$ cat src/rtl/lcd_timing_pkg.sv
// Panel timing sets and pixel width shared by the LCD scan logic.
// The 800x480 set is the default; the 480x272 set suits the small panel.
package lcd_timing_pkg;

  localparam int LCD_WIDTH = 24;
  localparam int CNT_W     = 11;
  localparam int CNT_MAX   = (1 << CNT_W) - 1;

  localparam int P800_H_SYNC  = 128;
  localparam int P800_H_BACK  = 88;
  localparam int P800_H_DISP  = 800;
  localparam int P800_H_FRONT = 40;
  localparam int P800_V_SYNC  = 2;
  localparam int P800_V_BACK  = 33;
  localparam int P800_V_DISP  = 480;
  localparam int P800_V_FRONT = 10;

  localparam int P480_H_SYNC  = 41;
  localparam int P480_H_BACK  = 2;
  localparam int P480_H_DISP  = 480;
  localparam int P480_H_FRONT = 2;
  localparam int P480_V_SYNC  = 10;
  localparam int P480_V_BACK  = 2;
  localparam int P480_V_DISP  = 272;
  localparam int P480_V_FRONT = 2;

endpackage

$ cat src/rtl/lcd_timing_driver.sv
// Raster counters for a parallel-RGB panel: sync/DE generation plus
// pixel coordinate requests issued one cycle ahead of data enable.
module lcd_timing_driver
  import lcd_timing_pkg::*;
#(
  parameter int H_SYNC  = P800_H_SYNC,
  parameter int H_BACK  = P800_H_BACK,
  parameter int H_DISP  = P800_H_DISP,
  parameter int H_FRONT = P800_H_FRONT,
  parameter int V_SYNC  = P800_V_SYNC,
  parameter int V_BACK  = P800_V_BACK,
  parameter int V_DISP  = P800_V_DISP,
  parameter int V_FRONT = P800_V_FRONT,
  parameter int WIDTH   = LCD_WIDTH
) (
  input  logic             lcd_pclk,
  input  logic             rst_n,
  input  logic [WIDTH-1:0] pixel_data,
  output logic [10:0]      pixel_xpos,
  output logic [10:0]      pixel_ypos,
  output logic [10:0]      h_disp,
  output logic [10:0]      v_disp,
  output logic             lcd_hs,
  output logic             lcd_vs,
  output logic             lcd_de,
  output logic [WIDTH-1:0] lcd_rgb,
  output logic             lcd_bl,
  output logic             lcd_clk,
  output logic             frame_start
);

  localparam int H_TOTAL = H_SYNC + H_BACK + H_DISP + H_FRONT;
  localparam int V_TOTAL = V_SYNC + V_BACK + V_DISP + V_FRONT;

  if (H_TOTAL > CNT_MAX || V_TOTAL > CNT_MAX ||
      H_SYNC + H_BACK < 2 || V_SYNC + V_BACK < 1) begin : g_bad_timing
    $error("lcd_timing_driver: timing does not fit 11-bit counters");
  end

  localparam logic [10:0] H_LAST   = 11'(H_TOTAL - 1);
  localparam logic [10:0] V_LAST   = 11'(V_TOTAL - 1);
  localparam logic [10:0] HS_END   = 11'(H_SYNC);
  localparam logic [10:0] VS_END   = 11'(V_SYNC);
  localparam logic [10:0] DE_BEG   = 11'(H_SYNC + H_BACK);
  localparam logic [10:0] DE_END   = 11'(H_SYNC + H_BACK + H_DISP);
  localparam logic [10:0] REQ_BEG  = 11'(H_SYNC + H_BACK - 1);
  localparam logic [10:0] REQ_END  = 11'(H_SYNC + H_BACK + H_DISP - 1);
  localparam logic [10:0] X_OFS    = 11'(H_SYNC + H_BACK - 2);
  localparam logic [10:0] ACT_BEG  = 11'(V_SYNC + V_BACK);
  localparam logic [10:0] ACT_END  = 11'(V_SYNC + V_BACK + V_DISP);
  localparam logic [10:0] Y_OFS    = 11'(V_SYNC + V_BACK - 1);

  logic [10:0] h_cnt_q, h_cnt_d;
  logic [10:0] v_cnt_q, v_cnt_d;
  logic        bl_q;
  logic        h_wrap;
  logic        act_line;
  logic        data_req;

  assign h_wrap = (h_cnt_q == H_LAST);

  always_comb begin
    h_cnt_d = h_wrap ? 11'd0 : h_cnt_q + 11'd1;
    v_cnt_d = v_cnt_q;
    if (h_wrap) begin
      v_cnt_d = (v_cnt_q == V_LAST) ? 11'd0 : v_cnt_q + 11'd1;
    end
  end

  always_ff @(posedge lcd_pclk or negedge rst_n) begin
    if (!rst_n) begin
      h_cnt_q <= '0;
      v_cnt_q <= '0;
      bl_q    <= 1'b0;
    end else begin
      h_cnt_q <= h_cnt_d;
      v_cnt_q <= v_cnt_d;
      bl_q    <= 1'b1;
    end
  end

  // Decode stays combinational so the request leads DE by exactly one pclk.
  assign act_line = (v_cnt_q >= ACT_BEG) && (v_cnt_q < ACT_END);
  assign data_req = act_line && (h_cnt_q >= REQ_BEG) && (h_cnt_q < REQ_END);

  assign lcd_hs      = (h_cnt_q >= HS_END);
  assign lcd_vs      = (v_cnt_q >= VS_END);
  assign lcd_de      = act_line && (h_cnt_q >= DE_BEG) && (h_cnt_q < DE_END);
  assign pixel_xpos  = data_req ? h_cnt_q - X_OFS : 11'd0;
  assign pixel_ypos  = act_line ? v_cnt_q - Y_OFS : 11'd0;
  assign h_disp      = 11'(H_DISP);
  assign v_disp      = 11'(V_DISP);
  assign lcd_rgb     = lcd_de ? pixel_data : '0;
  assign lcd_bl      = bl_q;
  assign lcd_clk     = lcd_pclk;
  assign frame_start = (h_cnt_q == 11'd0) && (v_cnt_q == 11'd0);

endmodule

$ cat config.mk
export PLATFORM = ihp-sg13g2
export DESIGN_NAME = lcd_timing_driver
export DESIGN_NICKNAME = d
export VERILOG_FILES = /design/src/rtl/lcd_timing_pkg.sv /design/src/rtl/lcd_timing_driver.sv
export SDC_FILE = /design/constraint.sdc
export NUM_CORES = 1
export LEC_CHECK = 0
export ABC_CLOCK_PERIOD_IN_PS = 1800
export BUFFER_PORTS_ARGS = -buffer_cell sg13g2_buf_2
export CAP_MARGIN = 25
export CORE_MARGIN = 25
export CORE_UTILIZATION = 54
export CTS_BUF_LIST = sg13g2_buf_8
export DETAILED_ROUTE_END_ITERATION = 8
export HOLD_SLACK_MARGIN = 0.08
export PLACE_DENSITY = 0.9
export SETUP_SLACK_MARGIN = 0.4
export SYNTH_ARGS = -nofsm -noshare
export SYNTH_HDL_FRONTEND = slang
export SYNTH_SLANG_ARGS = --single-unit
$ cat constraint.sdc
create_clock -name lcd_pclk -period 1.8 [get_ports lcd_pclk]
set_input_delay 0.27 -clock lcd_pclk [delete_from_list [all_inputs] [get_ports lcd_pclk]]
set_output_delay 0.27 -clock lcd_pclk [all_outputs]
set_load 0.1 [all_outputs]
==> results.cfg, run 1 <==
[run_status]
status = stopped before the end
failing_step = 4_1_cts
stop_error = [ERROR DPL-0038] Utilization greater than 100%, impossible to legalize

[logic_synthesis]
synthFlopType = dfrbpq_1
ys_seq_elements = 23
netlist-cell-type-count = 34
synth_compound_area_share_pct = 7.40
synth_cells = 238
yosys.area_share.simple_pct = 32.3
yosys_warnings = 1
synth-seq-area-share_pct = 33.8
avgSynthCellArea_um2 = 14.0
muxShareOfSynthArea_pct = 0.544
synthXorXnorAreaFrac_pct = 10.9
synth_comb_area_leader = simple AND/OR/NAND/NOR gates
syn-cell-area_um2 = 3330

[cts]
hold_buffers = 0
cts_setup_buffers = 54
postCtsResizedCells = 85

[placed_design]
place_congestion = 0.508
detailed_place_hpwl_um = 9400
io_buffers = 74
dp.cells = 319

[die]
fp.dieW_um = 129
dieHeight_um = 129
io_pins = 100
start_util_pct = 56.7
fp-row-count = 20
==> through the flow <==
step	hold slack, ns	area (um^2)	worst slack, ns
3_5_place_dp	0.315	5160	0.00603
2_1_floorplan	0.277	3750	-0.255
3_3_place_gp	0.295	5160	0.169
==> kinds of logic after synthesis <==
kind of cell | count (synthesis)
AOI/OAI and AO/OA | 25
xor gates and xnor gates | 25
buffers and inverters | 47
DFF | 23
muxes | 1
other | 2
and+or+nand+nor | 115
==> Yosys cell counts, drive strengths merged (2+ instances only) <==
master / n / share of area (%)
a21oi: 10 / 2.7
nor2b: 6 / 1.7
a221oi: 2 / 0.87
nand4: 8 / 2.6
nor4: 3 / 0.98
dfrbpq: 23 / 34
xnor2: 19 / 8.3
buf: 43 / 14
and4: 4 / 1.8
nor2: 24 / 5.2
xor2: 6 / 2.6
and3: 4 / 1.5
inv: 4 / 0.65
or3: 5 / 1.9
nor3: 8 / 2.4
nand2: 10 / 2.2
nand2b: 5 / 1.4
a21o: 2 / 0.76
nand3: 9 / 2.4
and2: 27 / 7.3
o21ai: 10 / 2.7
==> run 2, diff against run 1 <==
--- a/config.mk
+++ b/config.mk
@@ -9,12 +9,9 @@
 export BUFFER_PORTS_ARGS = -buffer_cell sg13g2_buf_2
 export CAP_MARGIN = 25
 export CORE_MARGIN = 25
-export CORE_UTILIZATION = 54
-export CTS_BUF_LIST = sg13g2_buf_8
+export CORE_UTILIZATION = 40
 export DETAILED_ROUTE_END_ITERATION = 8
-export HOLD_SLACK_MARGIN = 0.08
-export PLACE_DENSITY = 0.9
-export SETUP_SLACK_MARGIN = 0.4
+export PLACE_DENSITY_LB_ADDON = 0.15
 export SYNTH_ARGS = -nofsm -noshare
 export SYNTH_HDL_FRONTEND = slang
 export SYNTH_SLANG_ARGS = --single-unit
==> run 2 against run 1 <==
  * The flow now finishes without violations
  * Synthesized cell count unchanged
  * Area after synthesis did not move
==> results.cfg, run 2 <==
[sta]
fmax_ghz = 0.582
drv_slew = 0
timing.final.hold_violations = 0
drv_fanout = 0
setup_violations = 0
fin_crit_ns = 1.72
finalCritPeriodShare_pct = 95.4
maxSlewHeadroom_pct = 88.9
fin_worst_skew_ns = 0.00472
setup-tns-final_ns = 0
worst_pin_slew_ns = 0.278
rsz0062_at_grt = true
holdWs_ns = 0.299

[grt]
antenna_found_initial = 0
grt_pass1_vias = 1817
overflow = 0
grt_pass1_wl_um = 13200
gr-usage-all-layers_pct = 6.23
grt_max_degree = 9

[logic_synthesis]
synthFlopType = dfrbpq_1
yosys-top-cells-count = and2_1, buf_1, nor2_1
netlist-cell-type-count = 34
syn-cell-area_um2 = 3330
ys_seq_elements = 23
yosysTopAreaCellShare_pct = 33.8
synth_top_area_cell = dfrbpq_1
synth_cells = 238
synth_area_leaders = dfrbpq_1, xnor2_1, and2_1, buf_1, nor2_1
yosys_warnings = 1
avgSynthCellArea_um2 = 14.0
synth-seq-area-share_pct = 33.8

[cells_and_area]
post-route-util_pct = 65.7
syn2layout_area_growth_pct = 55.5
diodes = 0
layout_commonest_cell = buf_2
drive_gt1_share_pct = 36.7
fin_nets = 357
mostFrequentLayoutCells = buf_2, buf_1, buf_16
fillers = 394

[routing]
drt.antenna.violating_nets = 0
route.metal4.wl_um = 195
drt_iter0_drc = 92
drt-total-wl_um = 9100
routed_via_density = 5.34
wl_metal2_um = 4040
drc = 0
vias = 1763
drtPass1Iterations = 4
wl_metal3_um = 4850
wl_per_cell_um = 27.6

[die]
fp-row-count = 23
dieHeight_um = 141
fp.dieW_um = 141
nWellTaps = 0
dieArea_um2 = 20000
coreArea_um2 = 7890
io_pins = 100
start_util_pct = 42.3

[placed_design]
place_congestion = 0.620
detailed_place_hpwl_um = 7700
io_buffers = 74

[run_status]
status = finished, final reports clean

[cts]
cts_buffers = 5
htreeDepth = 2
clock_path_buffers = 2
hold_buffers = 0
path_clk_slew_ns = 0.05
clockRootBuffer = buf_4
clk_latency_ns = 0.20
cts_tree = built

[job]
max_cap_viol_count = 0

[power]
seq_power_share_pct = 60.1
p_sw_share_pct = 27.9
leakage_nw = 229
p_int_mw = 0.817
power_mw = 1.13
ir_drop_mv = 2.26
power_frac_comb_pct = 11.8
p_clk_share_pct = 28.1
power.density_nw_per_um2 = 219
p_switching_mw = 0.317

[worst_setup_path]
arrival_ns = 1.45
cp.required_ns = 1.53
cp_max_fo = 6
crit_type = reg2out
cp-start-kind = register
cp-end-kind = output port

[min_path]
hold_path_class = in2async
## run 2: worst paths after layout
| check | start | end | slack, ns | depth (start not counted) |
|---|---|---|---|---|
| min | rst_n | v_cnt_q[8] | 0.30 | 1 |
| max reg2reg | h_cnt_q[1] | v_cnt_q[7] | 0.29 | 6 |
| max | v_cnt_q[4] | pixel_ypos[8] | 0.08 | 7 |
| min reg2reg | h_cnt_q[0] | h_cnt_q[1] | 0.32 | 1 |
| min in group lcd_pclk | h_cnt_q[0] | h_cnt_q[1] | 0.32 | 1 |
| max in group asynchronous | rst_n | h_cnt_q[8] | 1.07 | 3 |
## run 2: repair_timing
item	in CTS	in global routing
gates resized for setup	7	44
cloned	0	0
pin swaps	2	7
setup endpoints to repair	28	37
setup buffers	3	5
## run 2: metal layers
layer	up-vias	part of all wire (%)	track usage (%)
Metal5	-	0.13	0
Metal4	2	2.1	0
Metal3	51	53	11.7
Metal2	770	44	13.3
Metal1	940	-	-
## run 2: final cells by class
class	count	area, um^2	share of cell area (%)
Inverter	4	21.8	0.420
Multi-Input combinational cell	166	1770	34.2
Sequential cell	23	1140	22.0
Clock buffer	7	88.9	1.71
Tie cell	26	189	3.64
Timing Repair Buffer	104	1970	38.1
## run 2: through the flow
step	cell area (um^2)	cells	worst slack, ns
after CTS	4990	325	-0.000454
after detailed placement	4840	316	0.151
after floorplan	3530	262	-0.255
after global placement	4840	316	0.185
final	5190	330	0.0828
after global routing	5190	330	-0.0336
## run 2: power by group through the flow
stage / combinational (mW) / sequential, mW / clock [mW]
floorplan: 0.111 / 0.694 / 0.0867
global placement: 0.130 / 0.689 / 0.0918
detailed placement: 0.130 / 0.689 / 0.0918
CTS: 0.130 / 0.681 / 0.323
global route: 0.139 / 0.680 / 0.347
finish: 0.134 / 0.681 / 0.318
## run 2: cell families after synthesis
group | count (synthesis) | synth area share, %
buffers and inverters | 47 | 14.6
AO/OA/AOI/OAI | 25 | 7.40
XOR/XNOR | 25 | 10.9
multiplexers | 1 | 0.544
other | 2 | 0.435
flip-flops | 23 | 33.8
AND/OR/NAND/NOR | 115 | 32.3
## run 2: critical path, stage by stage, from the launching register on
cell and delay (ns):
dfrbpq_2 0.21, buf_1 0.14, nor4_2 0.20, nor2b_1 0.15
nor3_1 0.20, xnor2_1 0.10, nor2_1 0.07, buf_4 0.18
Note: power is estimated with default switching activity, not from simulation.
==> run 3, diff against run 2 <==
--- a/config.mk
+++ b/config.mk
@@ -8,8 +8,10 @@
 export ABC_CLOCK_PERIOD_IN_PS = 1800
 export BUFFER_PORTS_ARGS = -buffer_cell sg13g2_buf_2
 export CAP_MARGIN = 25
+export CELL_PAD_IN_SITES_DETAIL_PLACEMENT = 0
+export CELL_PAD_IN_SITES_GLOBAL_PLACEMENT = 2
 export CORE_MARGIN = 25
-export CORE_UTILIZATION = 40
+export CORE_UTILIZATION = 30
 export DETAILED_ROUTE_END_ITERATION = 8
 export PLACE_DENSITY_LB_ADDON = 0.15
 export SYNTH_ARGS = -nofsm -noshare
==> run 3 against run 2 <==
  * Cell count rose by 0.30%
  * Die area rose by 21%
  * Clock skew barely moved
  * Largest power group unchanged
  * Fmax rose by 0.96%
  * First-iteration DRC count rose by 17%
  * Global-route usage fell by 1.0 points
  * Non-clock buffer count rose by 1
  * Critical path type unchanged
  * Register-to-register slack improved by 0.06 ns
==> results.cfg, run 3 (synthesis results as in run 2) <==
[run_status]
status = finished, final reports clean

[routing]
routed_via_density = 5.33
wl_metal2_um = 4140
drt_iter0_drc = 108
drt.antenna.violating_nets = 0
vias = 1763
drtPass1Iterations = 4
drt-total-wl_um = 9150
wl_metal3_um = 4940
drc = 0
wl_per_cell_um = 27.6
route.metal4.wl_um = 67

[cts]
cts_buffers = 5
htreeDepth = 2
clk_latency_ns = 0.19
cts_tree = built
clock_path_buffers = 2
hold_buffers = 0
clockRootBuffer = buf_4
path_clk_slew_ns = 0.04

[cells_and_area]
mostFrequentLayoutCells = buf_2, buf_16, buf_1
postLayoutCellArea_um2 = 5350
layout_commonest_cell = buf_2
regArea_um2 = 1140
multi_input_area_um2 = 1790
post-route-util_pct = 50.1
fin_nets = 358
diodes = 0
fin_cells = 331
drive_gt1_share_pct = 38.7
fillers = 629
syn2layout_area_growth_pct = 60.3

[worst_setup_path]
cp.required_ns = 1.53
worst_path_largest_cell_delay_ns = 0.25
crit_type = reg2out
cp-end-kind = output port
slowest_stage = dfrbpq_1
cp_common_cell = o21ai_1
crit_chain = and2_1 > o21ai_1 > o21ai_1 > nand4_1 > buf_1 > nor2_1 > buf_16
cp-start-kind = register
arrival_ns = 1.43
cp_max_fo = 6

[sta]
fin_worst_skew_ns = 0.00481
worst_pin_slew_ns = 0.336
fmax_ghz = 0.588
fin_crit_ns = 1.70
maxSlewHeadroom_pct = 86.6
drv_slew = 0
timing.final.hold_violations = 0
finalCritPeriodShare_pct = 94.5
setup-tns-final_ns = 0
rsz0062_at_grt = true
holdWs_ns = 0.284
setup_violations = 0
drv_fanout = 0
worst_slack_ns = 0.0991

[die]
dieHeight_um = 155
io_pins = 100
fp.dieW_um = 155
dieArea_um2 = 24200
fp-row-count = 27
nWellTaps = 0
coreArea_um2 = 10700
start_util_pct = 31.2

[placed_design]
dp.cells = 317
detailed_place_hpwl_um = 7900
io_buffers = 74
place_congestion = 0.593
pre_cts_ws_ns = 0.125
postPlaceCellArea_um2 = 5090

[power]
power_mw = 1.13
power.density_nw_per_um2 = 212
leakage_nw = 395
ir_drop_mv = 5.94

[grt]
grt_pass1_vias = 1927
grt_max_degree = 9
antenna_found_initial = 0
grt_pass1_wl_um = 14000
overflow = 0
gr-usage-all-layers_pct = 5.21

[job]
max_cap_viol_count = 0

[min_path]
hold_path_class = in2async
## run 3: cell count changes in the layout (fill, tap and decap cells not counted), sizes merged
cell and delta:
buf +1
## run 3: area by class of cell
| class | instances | area share, % |
|---|---|---|
| repair buffers | 105 | 39.6 |
| inverters | 4 | 0.407 |
| flip-flops and latches | 23 | 21.4 |
| clock buffers | 7 | 1.66 |
| tie cells | 26 | 3.53 |
| multi-input cells | 166 | 33.4 |
## run 3: per-layer routing
metal   track usage [%]  share of wire, %  vias up
Metal5                0                 0        -
Metal4                0              0.73        0
Metal3             9.79                54       16
Metal2             11.1                45      801
Metal1                -                 -      946
## run 3: worst max-delay path: cells and delay by family (launching register included)
| kind | cells | cell delay, ns |
|---|---|---|
| AOI/OAI and AO/OA | 2 | 0.18 |
| and+or+nand+nor | 3 | 0.52 |
| DFF | 1 | 0.25 |
| buffers and inverters | 2 | 0.29 |
## run 3: where the power goes
part           internal [mW]  total [mW]  switching (mW)
registers              0.681       0.681        0.000164
clock network          0.120       0.320           0.199
logic                 0.0150       0.133           0.118
total                  0.817        1.13           0.318
## run 3: timing repair
| action | 4_1_cts | 5_1_grt |
|---|---|---|
| pin swaps | 1 | 7 |
| endpoints found under the setup margin | 20 | 36 |
| gates resized for setup | 12 | 31 |
| endpoints found under the hold margin | 0 | 0 |
| setup buffers | 2 | 6 |
## run 3: path summary, 6_finish.rpt
kind | startpoint | to | slack (ns) | cells past startpoint
min reg2reg | h_cnt_q[0] | h_cnt_q[1] | 0.32 | 1
max reg2reg | h_cnt_q[5] | v_cnt_q[4] | 0.35 | 6
min in group lcd_pclk | h_cnt_q[0] | h_cnt_q[1] | 0.32 | 1
max in group asynchronous | rst_n | v_cnt_q[1] | 1.02 | 3
min | rst_n | h_cnt_q[6] | 0.28 | 1
max | h_cnt_q[7] | pixel_xpos[0] | 0.1 | 7
